## config.mk

```make
export PLATFORM = asap7
export DESIGN_NAME = udp_multiport_parser_flat
export DESIGN_NICKNAME = d
export VERILOG_FILES = /design/src/rtl/udp_multiport_parser_if.sv /design/src/rtl/udp_multiport_parser.sv /design/src/flat_wrapper.sv
export SDC_FILE = /design/constraint.sdc
export NUM_CORES = 1
export LEC_CHECK = 0
export BUFFER_PORTS_ARGS = -buffer_cell BUFx2_ASAP7_75t_R
export CORE_MARGIN = 1.5
export CORE_UTILIZATION = 30
export CORNER = TC
export CTS_CLUSTER_SIZE = 24
export DETAILED_ROUTE_END_ITERATION = 6
export HOLD_SLACK_MARGIN = 15.0
export PLACE_DENSITY = 0.54
export SLEW_MARGIN = 30
export SYNTH_ARGS = -nofsm -noshare
export SYNTH_HDL_FRONTEND = slang
export SYNTH_SLANG_ARGS = --single-unit
```

## constraint.sdc

```tcl
# times in ps, capacitances in fF
create_clock -name clk -period 1100 [get_ports clk]
set_clock_uncertainty 10 [all_clocks]
set_input_delay 110 -clock clk [delete_from_list [all_inputs] [get_ports clk]]
set_output_delay 110 -clock clk [all_outputs]
set_load 3 [all_outputs]
```

## src/rtl/udp_multiport_parser_if.sv

```systemverilog
// ----------------------------------------------------------------------------
// udp_multiport_parser_if
// Byte-stream handshake bundle for the UDP multiport parser.
//   Input stream  : data_in, data_valid_in (to parser), ready_out (from parser)
//   Output stream : payload_data_out, payload_valid_out, payload_last,
//                   payload_chan, payload_err (from parser), ready_in (to parser)
// Modports:
//   master - the environment: drives the input stream and downstream ready
//   slave  - the parser: consumes the input stream, drives the payload stream
// ----------------------------------------------------------------------------
interface udp_multiport_parser_if #(
   parameter int CHAN_W = 2
);
   logic [7:0]        data_in;
   logic              data_valid_in;
   logic              ready_out;
   logic [7:0]        payload_data_out;
   logic              payload_valid_out;
   logic              payload_last;
   logic [CHAN_W-1:0] payload_chan;
   logic              payload_err;
   logic              ready_in;

   modport master (
      output data_in, data_valid_in, ready_in,
      input  ready_out, payload_data_out, payload_valid_out,
             payload_last, payload_chan, payload_err
   );

   modport slave (
      input  data_in, data_valid_in, ready_in,
      output ready_out, payload_data_out, payload_valid_out,
             payload_last, payload_chan, payload_err
   );
endinterface

```

## src/rtl/udp_multiport_parser.sv

```systemverilog
// ----------------------------------------------------------------------------
// udp_multiport_parser
// Parses a UDP byte stream (8-byte big-endian header followed by payload),
// matches the destination port against a table of enabled target ports,
// forwards matching payloads tagged with the winning table index, discards
// unmatched or malformed packets, optionally verifies the UDP checksum and
// keeps packet/drop statistics plus the duration of the last packet.
//
// Ports:
//   clk, rst             clock, asynchronous active-high reset
//   target_ports         NUM_PORTS x 16-bit port table, entry i at [16i+15:16i]
//   port_en              per-entry enable
//   pseudo_sum           IP pseudo-header ones'-complement sum (taken at byte 0)
//   bus (slave)          input byte stream and registered payload stream
//   src_port, dst_port,
//   length               header fields, updated the cycle after header end
//   header_done          one-cycle pulse after the 8th header byte
//   drop_pulse           one-cycle pulse when a packet is classified as dropped
//   pkt_count,
//   drop_count           forwarded / dropped packet totals (wrapping)
//   latched_cycle_count  duration in cycles of the last completed packet
// ----------------------------------------------------------------------------
module udp_multiport_parser #(
   parameter int NUM_PORTS = 4,
   parameter int CNT_W     = 16,
   parameter bit CSUM_EN   = 1'b1,
   localparam int CHAN_W   = (NUM_PORTS > 1) ? $clog2(NUM_PORTS) : 1
) (
   input  logic                   clk,
   input  logic                   rst,
   input  logic [NUM_PORTS*16-1:0] target_ports,
   input  logic [NUM_PORTS-1:0]   port_en,
   input  logic [15:0]            pseudo_sum,
   udp_multiport_parser_if.slave  bus,
   output logic [15:0]            src_port,
   output logic [15:0]            dst_port,
   output logic [15:0]            length,
   output logic                   header_done,
   output logic                   drop_pulse,
   output logic [CNT_W-1:0]       pkt_count,
   output logic [CNT_W-1:0]       drop_count,
   output logic [CNT_W-1:0]       latched_cycle_count
);

   typedef enum logic [1:0] {IDLE, HDR, FWD, DROP} state_t;

   // 16-bit ones'-complement addition with end-around carry.
   function automatic logic [15:0] ones_add(input logic [15:0] a, input logic [15:0] b);
      logic [16:0] s;
      s = {1'b0, a} + {1'b0, b};
      return s[15:0] + {15'd0, s[16]};
   endfunction

   // Increment that sticks at all-ones.
   function automatic logic [CNT_W-1:0] sat_inc(input logic [CNT_W-1:0] v);
      return (&v) ? v : v + CNT_W'(1);
   endfunction

   state_t            state, state_nxt;
   logic              ready_int;
   logic              accept;
   logic [2:0]        hdr_idx;
   logic [15:0]       hdr_src, hdr_dst, hdr_len, hdr_csum;
   logic [15:0]       rem;
   logic [CHAN_W-1:0] chan_q;
   logic [15:0]       acc;
   logic              par;
   logic              par_eff;
   logic [15:0]       csum_word;
   logic [15:0]       acc_nxt;
   logic              err_last;
   logic [CNT_W-1:0]  cyc;
   logic              match_hit;
   logic [CHAN_W-1:0] match_idx;
   logic              hdr_end;
   logic              hdr_pkt;
   logic              drop_now;
   logic              body_acc;
   logic              body_last;
   logic              fwd_acc;
   logic              pkt_final;
   logic              last_hs;

   // stage p1: registered payload output
   logic [7:0]        data_p1;
   logic              vld_p1;
   logic              last_p1;
   logic [CHAN_W-1:0] chan_p1;
   logic              err_p1;

   // In FWD the input only advances when the single output register can move.
   assign ready_int = (state == FWD) ? (!vld_p1 || bus.ready_in) : 1'b1;
   assign bus.ready_out = ready_int && !rst;
   assign accept = bus.data_valid_in && ready_int && !rst;

   assign hdr_end   = (state == HDR) && accept && (hdr_idx == 3'd7);
   assign hdr_pkt   = hdr_end && (hdr_len == 16'd8) && match_hit;
   assign drop_now  = hdr_end && ((hdr_len < 16'd8) || !match_hit);
   assign body_acc  = ((state == FWD) || (state == DROP)) && accept;
   assign body_last = body_acc && (rem == 16'd1);
   assign fwd_acc   = (state == FWD) && accept;
   assign pkt_final = (hdr_end && (hdr_len <= 16'd8)) || body_last;
   assign last_hs   = vld_p1 && last_p1 && bus.ready_in;

   // Byte position parity drives big-endian pairing: even bytes are the high
   // half of a word, odd bytes the low half. Adding each byte separately is
   // equivalent to adding whole words, and an odd tail byte is naturally
   // padded with 0x00.
   assign par_eff   = (state == IDLE) ? 1'b0 : par;
   assign csum_word = par_eff ? {8'h00, bus.data_in} : {bus.data_in, 8'h00};
   assign acc_nxt   = ones_add((state == IDLE) ? pseudo_sum : acc, csum_word);
   assign err_last  = CSUM_EN && (hdr_csum != 16'h0000) && (acc_nxt != 16'hFFFF);

   // Lowest enabled matching entry wins: scan downward so the last hit kept
   // is the smallest index.
   always_comb begin
      match_hit = 1'b0;
      match_idx = '0;
      for (int i = NUM_PORTS - 1; i >= 0; i--) begin
         if (port_en[i] && (target_ports[16*i +: 16] == hdr_dst)) begin
            match_hit = 1'b1;
            match_idx = CHAN_W'(i);
         end
      end
   end

   always_comb begin
      state_nxt = state;
      case (state)
         IDLE: if (accept) state_nxt = HDR;
         HDR: begin
            if (hdr_end) begin
               if (hdr_len <= 16'd8) state_nxt = IDLE;
               else if (match_hit)   state_nxt = FWD;
               else                  state_nxt = DROP;
            end
         end
         FWD:     if (body_last) state_nxt = IDLE;
         DROP:    if (body_last) state_nxt = IDLE;
         default: state_nxt = IDLE;
      endcase
   end

   always_ff @(posedge clk or posedge rst) begin
      if (rst) state <= IDLE;
      else     state <= state_nxt;
   end

   // stage p0: header capture, checksum accumulation, payload countdown
   always_ff @(posedge clk) begin
      if (accept) begin
         acc <= acc_nxt;
         par <= !par_eff;
         if (state == IDLE) begin
            hdr_src[15:8] <= bus.data_in;
         end else if (state == HDR) begin
            case (hdr_idx)
               3'd1:    hdr_src[7:0]   <= bus.data_in;
               3'd2:    hdr_dst[15:8]  <= bus.data_in;
               3'd3:    hdr_dst[7:0]   <= bus.data_in;
               3'd4:    hdr_len[15:8]  <= bus.data_in;
               3'd5:    hdr_len[7:0]   <= bus.data_in;
               3'd6:    hdr_csum[15:8] <= bus.data_in;
               3'd7:    hdr_csum[7:0]  <= bus.data_in;
               default: hdr_src[15:8]  <= hdr_src[15:8];
            endcase
         end
      end
      if (hdr_end) begin
         rem    <= hdr_len - 16'd8;
         chan_q <= match_idx;
      end else if (body_acc) begin
         rem <= rem - 16'd1;
      end
      // The byte-0 cycle counts as cycle 1 of the packet.
      if ((state == IDLE) && accept) cyc <= CNT_W'(1);
      else                           cyc <= sat_inc(cyc);
   end

   // Header byte index, pulses, header fields and statistics.
   always_ff @(posedge clk or posedge rst) begin
      if (rst) begin
         hdr_idx             <= 3'd0;
         header_done         <= 1'b0;
         drop_pulse          <= 1'b0;
         src_port            <= 16'd0;
         dst_port            <= 16'd0;
         length              <= 16'd0;
         pkt_count           <= '0;
         drop_count          <= '0;
         latched_cycle_count <= '0;
      end else begin
         if ((state == IDLE) && accept)     hdr_idx <= 3'd1;
         else if ((state == HDR) && accept) hdr_idx <= hdr_idx + 3'd1;
         header_done <= hdr_end;
         drop_pulse  <= drop_now;
         if (hdr_end) begin
            src_port <= hdr_src;
            dst_port <= hdr_dst;
            length   <= hdr_len;
         end
         // A header-only hit and the previous packet's last handshake can
         // land on the same edge, so both increments are summed.
         pkt_count <= pkt_count + CNT_W'(last_hs) + CNT_W'(hdr_pkt);
         if (drop_now) drop_count <= drop_count + CNT_W'(1);
         if (pkt_final) latched_cycle_count <= sat_inc(cyc);
      end
   end

   // stage p1: output register, holds while stalled downstream
   always_ff @(posedge clk or posedge rst) begin
      if (rst) begin
         data_p1 <= 8'd0;
         vld_p1  <= 1'b0;
         last_p1 <= 1'b0;
         chan_p1 <= '0;
         err_p1  <= 1'b0;
      end else if (fwd_acc) begin
         data_p1 <= bus.data_in;
         vld_p1  <= 1'b1;
         last_p1 <= (rem == 16'd1);
         chan_p1 <= chan_q;
         err_p1  <= (rem == 16'd1) && err_last;
      end else if (bus.ready_in) begin
         vld_p1 <= 1'b0;
      end
   end

   assign bus.payload_data_out  = data_p1;
   assign bus.payload_valid_out = vld_p1;
   assign bus.payload_last      = last_p1;
   assign bus.payload_chan      = chan_p1;
   assign bus.payload_err       = err_p1;

endmodule

```

## src/flat_wrapper.sv

```systemverilog
// flat-port wrapper written by rule: the top's interface ports become plain ports
module udp_multiport_parser_flat 
#(
   parameter int NUM_PORTS = 4,
   parameter int CNT_W     = 16,
   parameter bit CSUM_EN   = 1'b1,
   localparam int CHAN_W   = (NUM_PORTS > 1) ? $clog2(NUM_PORTS) : 1
)
  (clk, rst, target_ports, port_en, pseudo_sum, src_port, dst_port, length, header_done, drop_pulse, pkt_count, drop_count, latched_cycle_count, bus_data_in, bus_data_valid_in, bus_ready_in, bus_ready_out, bus_payload_data_out, bus_payload_valid_out, bus_payload_last, bus_payload_chan, bus_payload_err);
  udp_multiport_parser_if #(.CHAN_W((2))) bus_i ();
  input  logic clk;
  input  logic rst;
  input  logic [NUM_PORTS*16-1:0] target_ports;
  input  logic [NUM_PORTS-1:0] port_en;
  input  logic [15:0] pseudo_sum;
  output logic [15:0] src_port;
  output logic [15:0] dst_port;
  output logic [15:0] length;
  output logic header_done;
  output logic drop_pulse;
  output logic [CNT_W-1:0] pkt_count;
  output logic [CNT_W-1:0] drop_count;
  output logic [CNT_W-1:0] latched_cycle_count;
  input wire logic [$bits(bus_i.data_in)-1:0] bus_data_in;
  input wire logic [$bits(bus_i.data_valid_in)-1:0] bus_data_valid_in;
  input wire logic [$bits(bus_i.ready_in)-1:0] bus_ready_in;
  output wire logic [$bits(bus_i.ready_out)-1:0] bus_ready_out;
  output wire logic [$bits(bus_i.payload_data_out)-1:0] bus_payload_data_out;
  output wire logic [$bits(bus_i.payload_valid_out)-1:0] bus_payload_valid_out;
  output wire logic [$bits(bus_i.payload_last)-1:0] bus_payload_last;
  output wire logic [$bits(bus_i.payload_chan)-1:0] bus_payload_chan;
  output wire logic [$bits(bus_i.payload_err)-1:0] bus_payload_err;
  assign bus_i.data_in = bus_data_in;
  assign bus_i.data_valid_in = bus_data_valid_in;
  assign bus_i.ready_in = bus_ready_in;
  assign bus_ready_out = bus_i.ready_out;
  assign bus_payload_data_out = bus_i.payload_data_out;
  assign bus_payload_valid_out = bus_i.payload_valid_out;
  assign bus_payload_last = bus_i.payload_last;
  assign bus_payload_chan = bus_i.payload_chan;
  assign bus_payload_err = bus_i.payload_err;
  udp_multiport_parser #(.NUM_PORTS(NUM_PORTS), .CNT_W(CNT_W), .CSUM_EN(CSUM_EN)) u_core (.clk(clk), .rst(rst), .target_ports(target_ports), .port_en(port_en), .pseudo_sum(pseudo_sum), .bus(bus_i), .src_port(src_port), .dst_port(dst_port), .length(length), .header_done(header_done), .drop_pulse(drop_pulse), .pkt_count(pkt_count), .drop_count(drop_count), .latched_cycle_count(latched_cycle_count));
endmodule
```

==> results of run 1 <==
## report_power, final
part / total (W) / switching, W / internal (W)
registers: 0.000243 / 0.0000146 / 0.000229
clock network: 0.000217 / 0.0000945 / 0.000123
logic: 0.000216 / 0.000101 / 0.000115
total: 0.000677 / 0.000210 / 0.000467
## worst max path at each step
stage / startpoint / end / slack (ps) / depth (start not counted)
2_1_floorplan: rst / u_core.pkt_count[15] / 162 / 21
3_3_place_gp: rst / u_core.pkt_count[15] / 275 / 21
3_5_place_dp: rst / u_core.pkt_count[15] / 268 / 21
4_1_cts: u_core.state[0] / u_core.pkt_count[15] / 320 / 20
5_1_grt: u_core.state[0] / u_core.pkt_count[15] / 282 / 20
6_report: u_core.state[0] / u_core.pkt_count[15] / 311 / 20
## layer usage
layer	share of wire, %	vias to the layer above
M1	-	4970
M2	44	7135
M3	44	637
M4	8.0	131
M5	3.9	0
M6	0	0
M7	0	-
## cells in the final DEF, fill, tap and decap left out, types with 64 or more instances in the layout
cell,n
XOR2x2,64
INVx1,151
NOR2x1,86
AO21x1,129
XNOR2x2,64
DFFHQNx1,115
OA21x2,95
AND3x1,65
AND2x2,91
DFFASRHQNx1,116
BUFx2,209
TIEHIx1,116
NAND2x1,87
## cell families (layout without fill, tap and decap cells)
logic type,count (synthesis),in the layout,share of synthesized area [%]
AOI/OAI and AO/OA,332,332,18.69
adders and majority gates,9,9,0.7029
buffers and inverters,237,403,7.129
xor gates and xnor gates,132,132,11.25
other,1,116,0.02317
and+or+nand+nor,441,441,21.15
DFF,231,231,41.06
## worst min-delay path, cell delays in order
cell and delay (ps):
BUFx2 15, BUFx2 20, INVx3 10
## final cells by class
class / count / share of cell area, %
inverter: 154 / 3.146
multi-input combinational: 914 / 45.08
tap: 184 / 2.474
clock inverter: 4 / 0.3899
timing repair buffer: 221 / 7.919
clock buffer: 24 / 2.918
sequential: 231 / 35.74
tie: 116 / 2.340
## metrics by stage
stage / utilization (%) / power (W) / cells / hold WS, ps / setup WS (ps)
2_1_floorplan: - / 0.0004383 / 1498 / 40.94 / 162.1
3_3_place_gp: 33.46 / 0.0004637 / 1813 / 44.00 / 275.5
3_5_place_dp: 33.63 / 0.0004655 / 1818 / 43.89 / 268.4
4_1_cts: 34.79 / 0.0006822 / 1847 / 27.80 / 319.6
5_1_grt: 34.85 / 0.0007005 / 1848 / 26.46 / 281.7
6_report: 34.85 / 0.0006769 / 1848 / 32.28 / 311.3
## timing repair
item | CTS | global route
setup endpoints to repair | 0 | 0
hold buffers | 1 | 0
endpoints found under the hold margin | 1 | 0
==> out/metrics.cfg, run 1 <==
[yosys]
synth_area_per_cell_um2=0.1365
synthDistinctLibCells=48
synth.cells.most_frequent=INVx1 (153), AO21x1 (129), DFFASRHQNx1 (116)
synth.cell_area_um2=188.8
dominantRegCellSynth=DFFASRHQNx1
netlist.top_cell.by_area=DFFASRHQNx1
synthArstFlopShare_pct=50.22
yosys_warns=1
synth_top_cell_area_share_pct=23.29
postSynthCellCount=1383
synth_register_bits=231
ys_seq_area_share_pct=41.06
yosys.cell_count.top_type=INVx1
synth.top_cells.by_area=DFFASRHQNx1 (23%), DFFHQNx1 (18%), AO21x1 (6.0%), XNOR2x2 (5.4%), XOR2x2 (5.4%)

[setup_path]
timing.critical_path.mode_cell=OR3x1
critical_path.startpoint_type=flop
endpoint_kind=flop
critical_path_data_required_time_ps=1154
critical_path_arrival_ps=842
worst-path-max-fanout=70
r2r-start=u_core.state[0]
slowest_cp_cell=INVx4
setup.reg_to_reg.worst_slack_ps=311
rr_worst_depth=20
path_cells=INVx1 > AND4x1 > AND2x2 > NAND2x1 > BUFx3 > INVx4 > NAND2x1 > AO21x1 > FAx1 > INVx1 > OR3x1 > OR2x2 > OR3x1 > OR2x2 > OR3x1 > OR2x2 > OR3x1 > OR3x1 > OR2x2 > XNOR2x2
critical_path.max_stage_delay_ps=88
reg2reg_to=u_core.pkt_count[15]
worst_path_dominant_cell_family=simple AND/OR/NAND/NOR gates
path_buf_inv=4
path_class=flop to flop

[timing]
grt_setup_unrepaired=false
fmax_mhz=1268
final_max_slew_viol_count=0
fin_setup_tns_ps=0
setup_viol=0
worst_slew_pin_slew_ps=189.0
min_period_over_period_pct=71.70
worst_slew_margin_rel_pct=40.94
hold_violations=0
timing.final.crit_period_ps=788.7

[power_and_ir_drop]
power_per_standard_cell_area_nw_per_um2=3121
p_leak_nw=189.2
vdd.ir_drop.worst_uv=1022

[routing]
wl_um=4600
route.m4.wl_um=368
wl_per_cell_um=2.489
initialDrtViolationCount=217
detail-route-antenna-nets=0
dr_total_vias=12873
route.layer.m2.wl_um=2022
m3_length_um=2031
via_per_inst=6.966
drc_errors=0
drt-pass1-iter-count=4

[die]
die_width_um=28.08
dieArea_um2=788.7
initial_core_util_pct=30.33
ioPinCount=208
placement_rows=92
dieHeight_um=28.08
fp.coreArea_um2=622.4

[global_route]
grt_pass1_vias=11619
grt_start_max_net_pins=71
global_routing_usage_on_m3_pct=12.89
track_usage_pct=6.832
grt_overflow=0
globalRoute.busiestLayer=M2
grt_pass1_wl_um=6866
global_route.usage.m2_pct=17.07
m4_usage_pct=1.998

[clock_tree]
cts_post_setup_buffers_inserted=0
cts_tree=done
clk_transition_reported_paths_ps=16
clock_sink_count=231
cts_htree_levels=1
ctsResizeCount=0
cts_made_buffers=16
cts-root-to-sink-buffers=3
worst_skew_pair.late_latency_ps=85
clk_tree_root_cell=BUFx8

[placement]
dpl_cell_area_um2=209.3
gp_congestion=0.5457
number_of_port_buffers=207
post-dp-hpwl_um=3410

[job]
max_cap_viols=0

[finish]
num_antenna_cells=0
final_net_count=1752
postLayoutCellArea_um2=216.9
num-fill-cells=2976
syn2layout_area_growth_pct=14.89
multiInputGateArea_um2=97.76
post_route_cells_drive_above_1_share_pct=37.44
sequential_cell_area_um2=77.51

[worst_hold_path]
hold_class=input pin to asynchronous set/reset pin

[outcome]
status=complete, no violations

(Power assumes the default switching activity.)
==> run 2: changes to the inputs <==
--- a/config.mk
+++ b/config.mk
@@ -12,7 +12,7 @@
 export CTS_CLUSTER_SIZE = 24
 export DETAILED_ROUTE_END_ITERATION = 6
 export HOLD_SLACK_MARGIN = 15.0
-export PLACE_DENSITY = 0.54
+export PLACE_DENSITY = 0.52
 export SLEW_MARGIN = 30
 export SYNTH_ARGS = -nofsm -noshare
 export SYNTH_HDL_FRONTEND = slang
==> constraint.sdc (replaced) <==
# times in ps, capacitances in fF
create_clock -name clk -period 775 [get_ports clk]
set_clock_uncertainty 10 [all_clocks]
set_input_delay 77.5 -clock clk [delete_from_list [all_inputs] [get_ports clk]]
set_output_delay 77.5 -clock clk [all_outputs]
set_load 3 [all_outputs]
==> run 2 against run 1 <==
Wire length up 2.2%. Flip-flop and latch count unchanged. Register-to-register slack worse by 260 ps. Non-clock buffer count up 10. Largest cell class unchanged.
==> out/metrics.cfg, run 2 (synthesis gave the netlist of run 1 again) <==
[setup_path]
endpoint_kind=flop
rr_worst_depth=18
critical_path.startpoint_type=flop
path_class=flop to flop
setup.reg_to_reg.worst_slack_ps=50
r2r-start=u_core.hdr_dst[1]
reg2reg_to=u_core.pkt_count[15]
critical_path_arrival_ps=778
worst-path-max-fanout=8
critical_path_data_required_time_ps=828

[routing]
initialDrtViolationCount=251
dr_total_vias=13020
via_per_inst=7.008
wl_per_cell_um=2.529
wl_um=4699
route.m4.wl_um=355
detail-route-antenna-nets=0
route.layer.m2.wl_um=2002
m3_length_um=2134
drc_errors=0
drt-pass1-iter-count=4

[power_and_ir_drop]
power_frac_seq_pct=35.0
pwr-share-clk_pct=33.3
pwr-share-comb_pct=31.7
power_per_standard_cell_area_nw_per_um2=4485
switching_share_pct=31.06
switching_power_w=0.0003046
power_report.internal_total_w=0.0006758
p_leak_nw=194.1
vdd.ir_drop.worst_uv=1696

[finish]
postLayoutCellArea_um2=218.6
num_antenna_cells=0
layout_commonest_cell=BUFx2
post_route_cells_drive_above_1_share_pct=37.81
final_core_util_pct=35.13
syn2layout_area_growth_pct=15.83
final_net_count=1762
most_frequent_cells_in_the_layout=BUFx2 (210), INVx1 (151), AO21x1 (129)

[timing]
hold_violations=0
worst_slew_pin_slew_ps=194.5
fmax_mhz=1379
min_period_over_period_pct=93.58
setup_viol=0
grt_setup_unrepaired=false
timing.final.crit_period_ps=725.3
final_max_slew_viol_count=0
fin_setup_tns_ps=0
worst_slew_margin_rel_pct=39.23

[worst_hold_path]
hold_class=input pin to flop
hold-path-endpoint=u_core.bus.payload_valid_out
worst_hold_startpoint=bus_ready_in
timing.hold.worst_path_depth=4

[die]
dieArea_um2=788.7
die_width_um=28.08
placement_rows=92
initial_core_util_pct=30.33
dieHeight_um=28.08
ioPinCount=208
fp.coreArea_um2=622.4

[placement]
gp_congestion=0.5623
post-dp-hpwl_um=3407
dpl_cell_area_um2=209.6
number_of_port_buffers=207

[clock_tree]
clock_sink_count=231
cts-root-to-sink-buffers=3
cts_tree=done
cts_htree_levels=1
worst_skew_pair.late_latency_ps=85
ctsResizeCount=0
clk_transition_reported_paths_ps=15
clk_tree_root_cell=BUFx8
cts_made_buffers=16

[global_route]
grt_pass1_wl_um=6999
track_usage_pct=6.954
grt_overflow=0
grt_start_max_net_pins=117
grt_pass1_vias=11900

[job]
max_cap_viols=0

[outcome]
status=complete, no violations

-- run 2: what timing repair did --
action                                  4_1_cts  5_1_grt
endpoints found under the setup margin        0        0
hold buffers                                  1        1
endpoints found under the hold margin         1       19
setup buffers                                 0        0
-- run 2: through the flow --
stage / power (W) / setup slack (ps) / std cells / hold slack [ps]
after floorplan: 0.0006219 / 3.335 / 1498 / 40.94
after global placement: 0.0006601 / 47.29 / 1821 / 44.14
after detailed placement: 0.0006607 / 42.27 / 1824 / 44.29
after CTS: 0.0009874 / 49.79 / 1853 / 23.68
after global routing: 0.001013 / 28.33 / 1858 / 24.11
final: 0.0009807 / 49.75 / 1858 / 27.76
-- run 2: how the worst max path moves through the flow --
stage	from	to	slack, ps	cells past startpoint
after floorplan	rst	u_core.pkt_count[15]	3	21
after global placement	target_ports[55]	u_core.pkt_count[15]	47	19
after detailed placement	target_ports[55]	u_core.pkt_count[15]	42	19
after CTS	u_core.hdr_dst[1]	u_core.pkt_count[15]	50	18
after global routing	u_core.hdr_dst[1]	u_core.pkt_count[15]	28	18
final	u_core.hdr_dst[1]	u_core.pkt_count[15]	50	18
-- run 2: power groups by stage --
stage | logic [W] | clock network (W) | registers, W
global placement | 0.000308 | 0 | 0.000352
detailed placement | 0.000308 | 0 | 0.000352
finish | 0.000311 | 0.000326 | 0.000343
CTS | 0.000310 | 0.000334 | 0.000344
global route | 0.000326 | 0.000343 | 0.000344
floorplan | 0.000272 | 0 | 0.000350
-- run 2: final cells by class --
type | instances | area (um^2)
clock buffer | 22 | 6.605
clock inverter | 6 | 0.7873
fill | 2972 | 403.7
inverter | 154 | 6.867
multi-input combinational | 914 | 97.76
sequential | 231 | 77.51
tap | 184 | 5.365
tie | 116 | 5.074
timing repair buffer | 231 | 18.68
-- run 2: critical path, cell delays in order (launching register included) --
cell and delay [ps]:
DFFHQNx1 87, NAND2x1 28, AND5x1 41, AND5x1 37, AND5x1 56, NOR2x1 20
AO21x1 29, FAx1 41, INVx1 16, OR3x1 37, OR2x2 31, OR3x1 36
OR2x2 31, OR3x1 37, OR2x2 31, OR3x1 40, OR3x1 39, OR2x2 27
XNOR2x2 28
-- run 2: metal layers --
metal / global-route usage (%) / share of wire, %
M7: 0 / 0
M3: 13.52 / 45
M6: 0 / 0
M2: 16.81 / 43
M5: 1.639 / 4.4
M4: 1.993 / 7.6
==> run 3: changes to the inputs <==
--- a/config.mk
+++ b/config.mk
@@ -11,8 +11,7 @@
 export CORNER = TC
 export CTS_CLUSTER_SIZE = 24
 export DETAILED_ROUTE_END_ITERATION = 6
-export HOLD_SLACK_MARGIN = 15.0
-export PLACE_DENSITY = 0.52
+export HOLD_SLACK_MARGIN = 2.0
 export SLEW_MARGIN = 30
 export SYNTH_ARGS = -nofsm -noshare
 export SYNTH_HDL_FRONTEND = slang
==> run 3 against run 2 <==
Cell area fell by 0.35%. Final cell count down 0.38%. Sequential power barely moved. Clock power down 4%. Largest cell class unchanged.
==> out/metrics.cfg, run 3 (synthesis gave the netlist of run 1 again) <==
[finish]
sequential_cell_area_um2=77.51
num_antenna_cells=0
final_core_util_pct=35.01
num-fill-cells=2917
layout_commonest_cell=BUFx2
most_frequent_cells_in_the_layout=BUFx2 (208), INVx1 (151), AO21x1 (129)
post_route_cells_drive_above_1_share_pct=37.55
postLayoutCellArea_um2=217.9
final_net_count=1755
multiInputGateArea_um2=97.76
syn2layout_area_growth_pct=15.42

[placement]
dpl_cell_area_um2=209.0
gp_congestion=0.5563
preCtsSetupSlack_ps=38.96
post-dp-hpwl_um=3387
number_of_port_buffers=207

[die]
dieArea_um2=788.7
ioPinCount=208
initial_core_util_pct=30.33
die_width_um=28.08
placement_rows=92
fp.coreArea_um2=622.4
dieHeight_um=28.08

[routing]
initialDrtViolationCount=296
detail-route-antenna-nets=0
dr_total_vias=13126
drt-pass1-iter-count=4
drc_errors=0
wl_per_cell_um=2.500
via_per_inst=7.091
wl_um=4628

[timing]
timing.final.crit_period_ps=729.0
hold_violations=0
worst_slew_margin_rel_pct=33.40
final_max_slew_viol_count=0
fmax_mhz=1372
timing.final.ws_setup_ps=45.99
fin_setup_tns_ps=0
hold_slack_ps=9.890
grt_setup_unrepaired=false
min_period_over_period_pct=94.07
worst_slew_pin_slew_ps=213.1
setup_viol=0

[power_and_ir_drop]
p_leak_nw=192.8
power_per_standard_cell_area_nw_per_um2=4435
vdd.ir_drop.worst_uv=1594

[global_route]
grt_overflow=0
grt_start_max_net_pins=118
grt_pass1_vias=11831
track_usage_pct=6.798
grt_pass1_wl_um=6887

[clock_tree]
cts_post_setup_buffers_inserted=0
clk_tree_root_cell=BUFx8
cts_htree_levels=1
clock_sink_count=231
hold_buffers=0
ctsResizeCount=0
cts_tree=done
worst_skew_pair.late_latency_ps=87
clk_transition_reported_paths_ps=18
cts_made_buffers=16
cts-root-to-sink-buffers=3

[setup_path]
path_class=flop to flop
critical_path_arrival_ps=784
critical_path.max_stage_delay_ps=84
path_cells=AOI22x1 > AND5x1 > AND5x1 > AND5x1 > NOR2x1 > AO21x1 > FAx1 > INVx1 > OR3x1 > OR2x2 > OR3x1 > OR2x2 > OR3x1 > OR2x2 > OR3x1 > OR3x1 > OR2x2 > XNOR2x2
critical_path.startpoint_type=flop
endpoint_kind=flop
critical_path_data_required_time_ps=830
timing.critical_path.mode_cell=OR3x1
worst-path-max-fanout=8
slowest_cp_cell=DFFHQNx1

[job]
max_cap_viols=0

[outcome]
status=complete, no violations

[worst_hold_path]
hold_class=input pin to asynchronous set/reset pin

## run 3: changes by cell type in the layout (fill, tap and decap cells not counted), sizes merged
cell  delta
BUF      -6
INV      -1
## run 3: final cells by class
type / instances / area share, %
Clock buffer: 23 / 2.871
Clock inverter: 5 / 0.3814
Inverter: 154 / 3.152
Multi-Input combinational cell: 914 / 44.87
Sequential cell: 231 / 35.58
Tap cell: 184 / 2.463
Tie cell: 116 / 2.329
Timing Repair Buffer: 224 / 8.358
## run 3: critical path: cells and delay by family (launching register included)
| kind | cells | cell delay [ps] |
|---|---|---|
| AOI/OAI and AO/OA | 2 | 57 |
| xor gates and xnor gates | 1 | 28 |
| adders and majority gates | 1 | 41 |
| buffers and inverters | 1 | 16 |
| DFF | 1 | 84 |
| and+or+nand+nor | 13 | 469 |
## run 3: layer usage
layer / routed length (um) / global-route usage (%) / vias to the layer above
M1: - / - / 4977
M2: 1911 / 16.08 / 7317
M3: 2151 / 13.49 / 687
M4: 398 / 2.100 / 145
M5: 166 / 1.493 / 0
M6: 0 / 0 / 0
M7: 0 / 0 / -
## run 3: final timing paths
path / startpoint / to / slack, ps / depth (start not counted)
worst max-delay path: u_core.hdr_dst[15] / u_core.pkt_count[15] / 46 / 18
worst max register to register: u_core.hdr_dst[15] / u_core.pkt_count[15] / 46 / 18
worst min register to register: u_core.acc[4] / u_core.acc[4] / 44 / 1
worst min-delay path: rst / u_core.bus.payload_data_out[5] / 10 / 3
max in group asynchronous: rst / u_core.drop_count[9] / 594 / 5
min in group clk: bus_ready_in / u_core.bus.payload_valid_out / 16 / 3
## run 3: where the power goes
group	total (W)	internal, W	switching [W]
Sequential	0.000345	0.000324	0.0000204
Clock	0.000313	0.000174	0.000139
Combinational	0.000308	0.000164	0.000144
## run 3: metrics by stage
stage | instances | total power, W
after detailed placement | 1819 | 0.0006596
after global routing | 1851 | 0.0009970
after global placement | 1817 | 0.0006572
final | 1851 | 0.0009663
after CTS | 1847 | 0.0009709
after floorplan | 1498 | 0.0006219
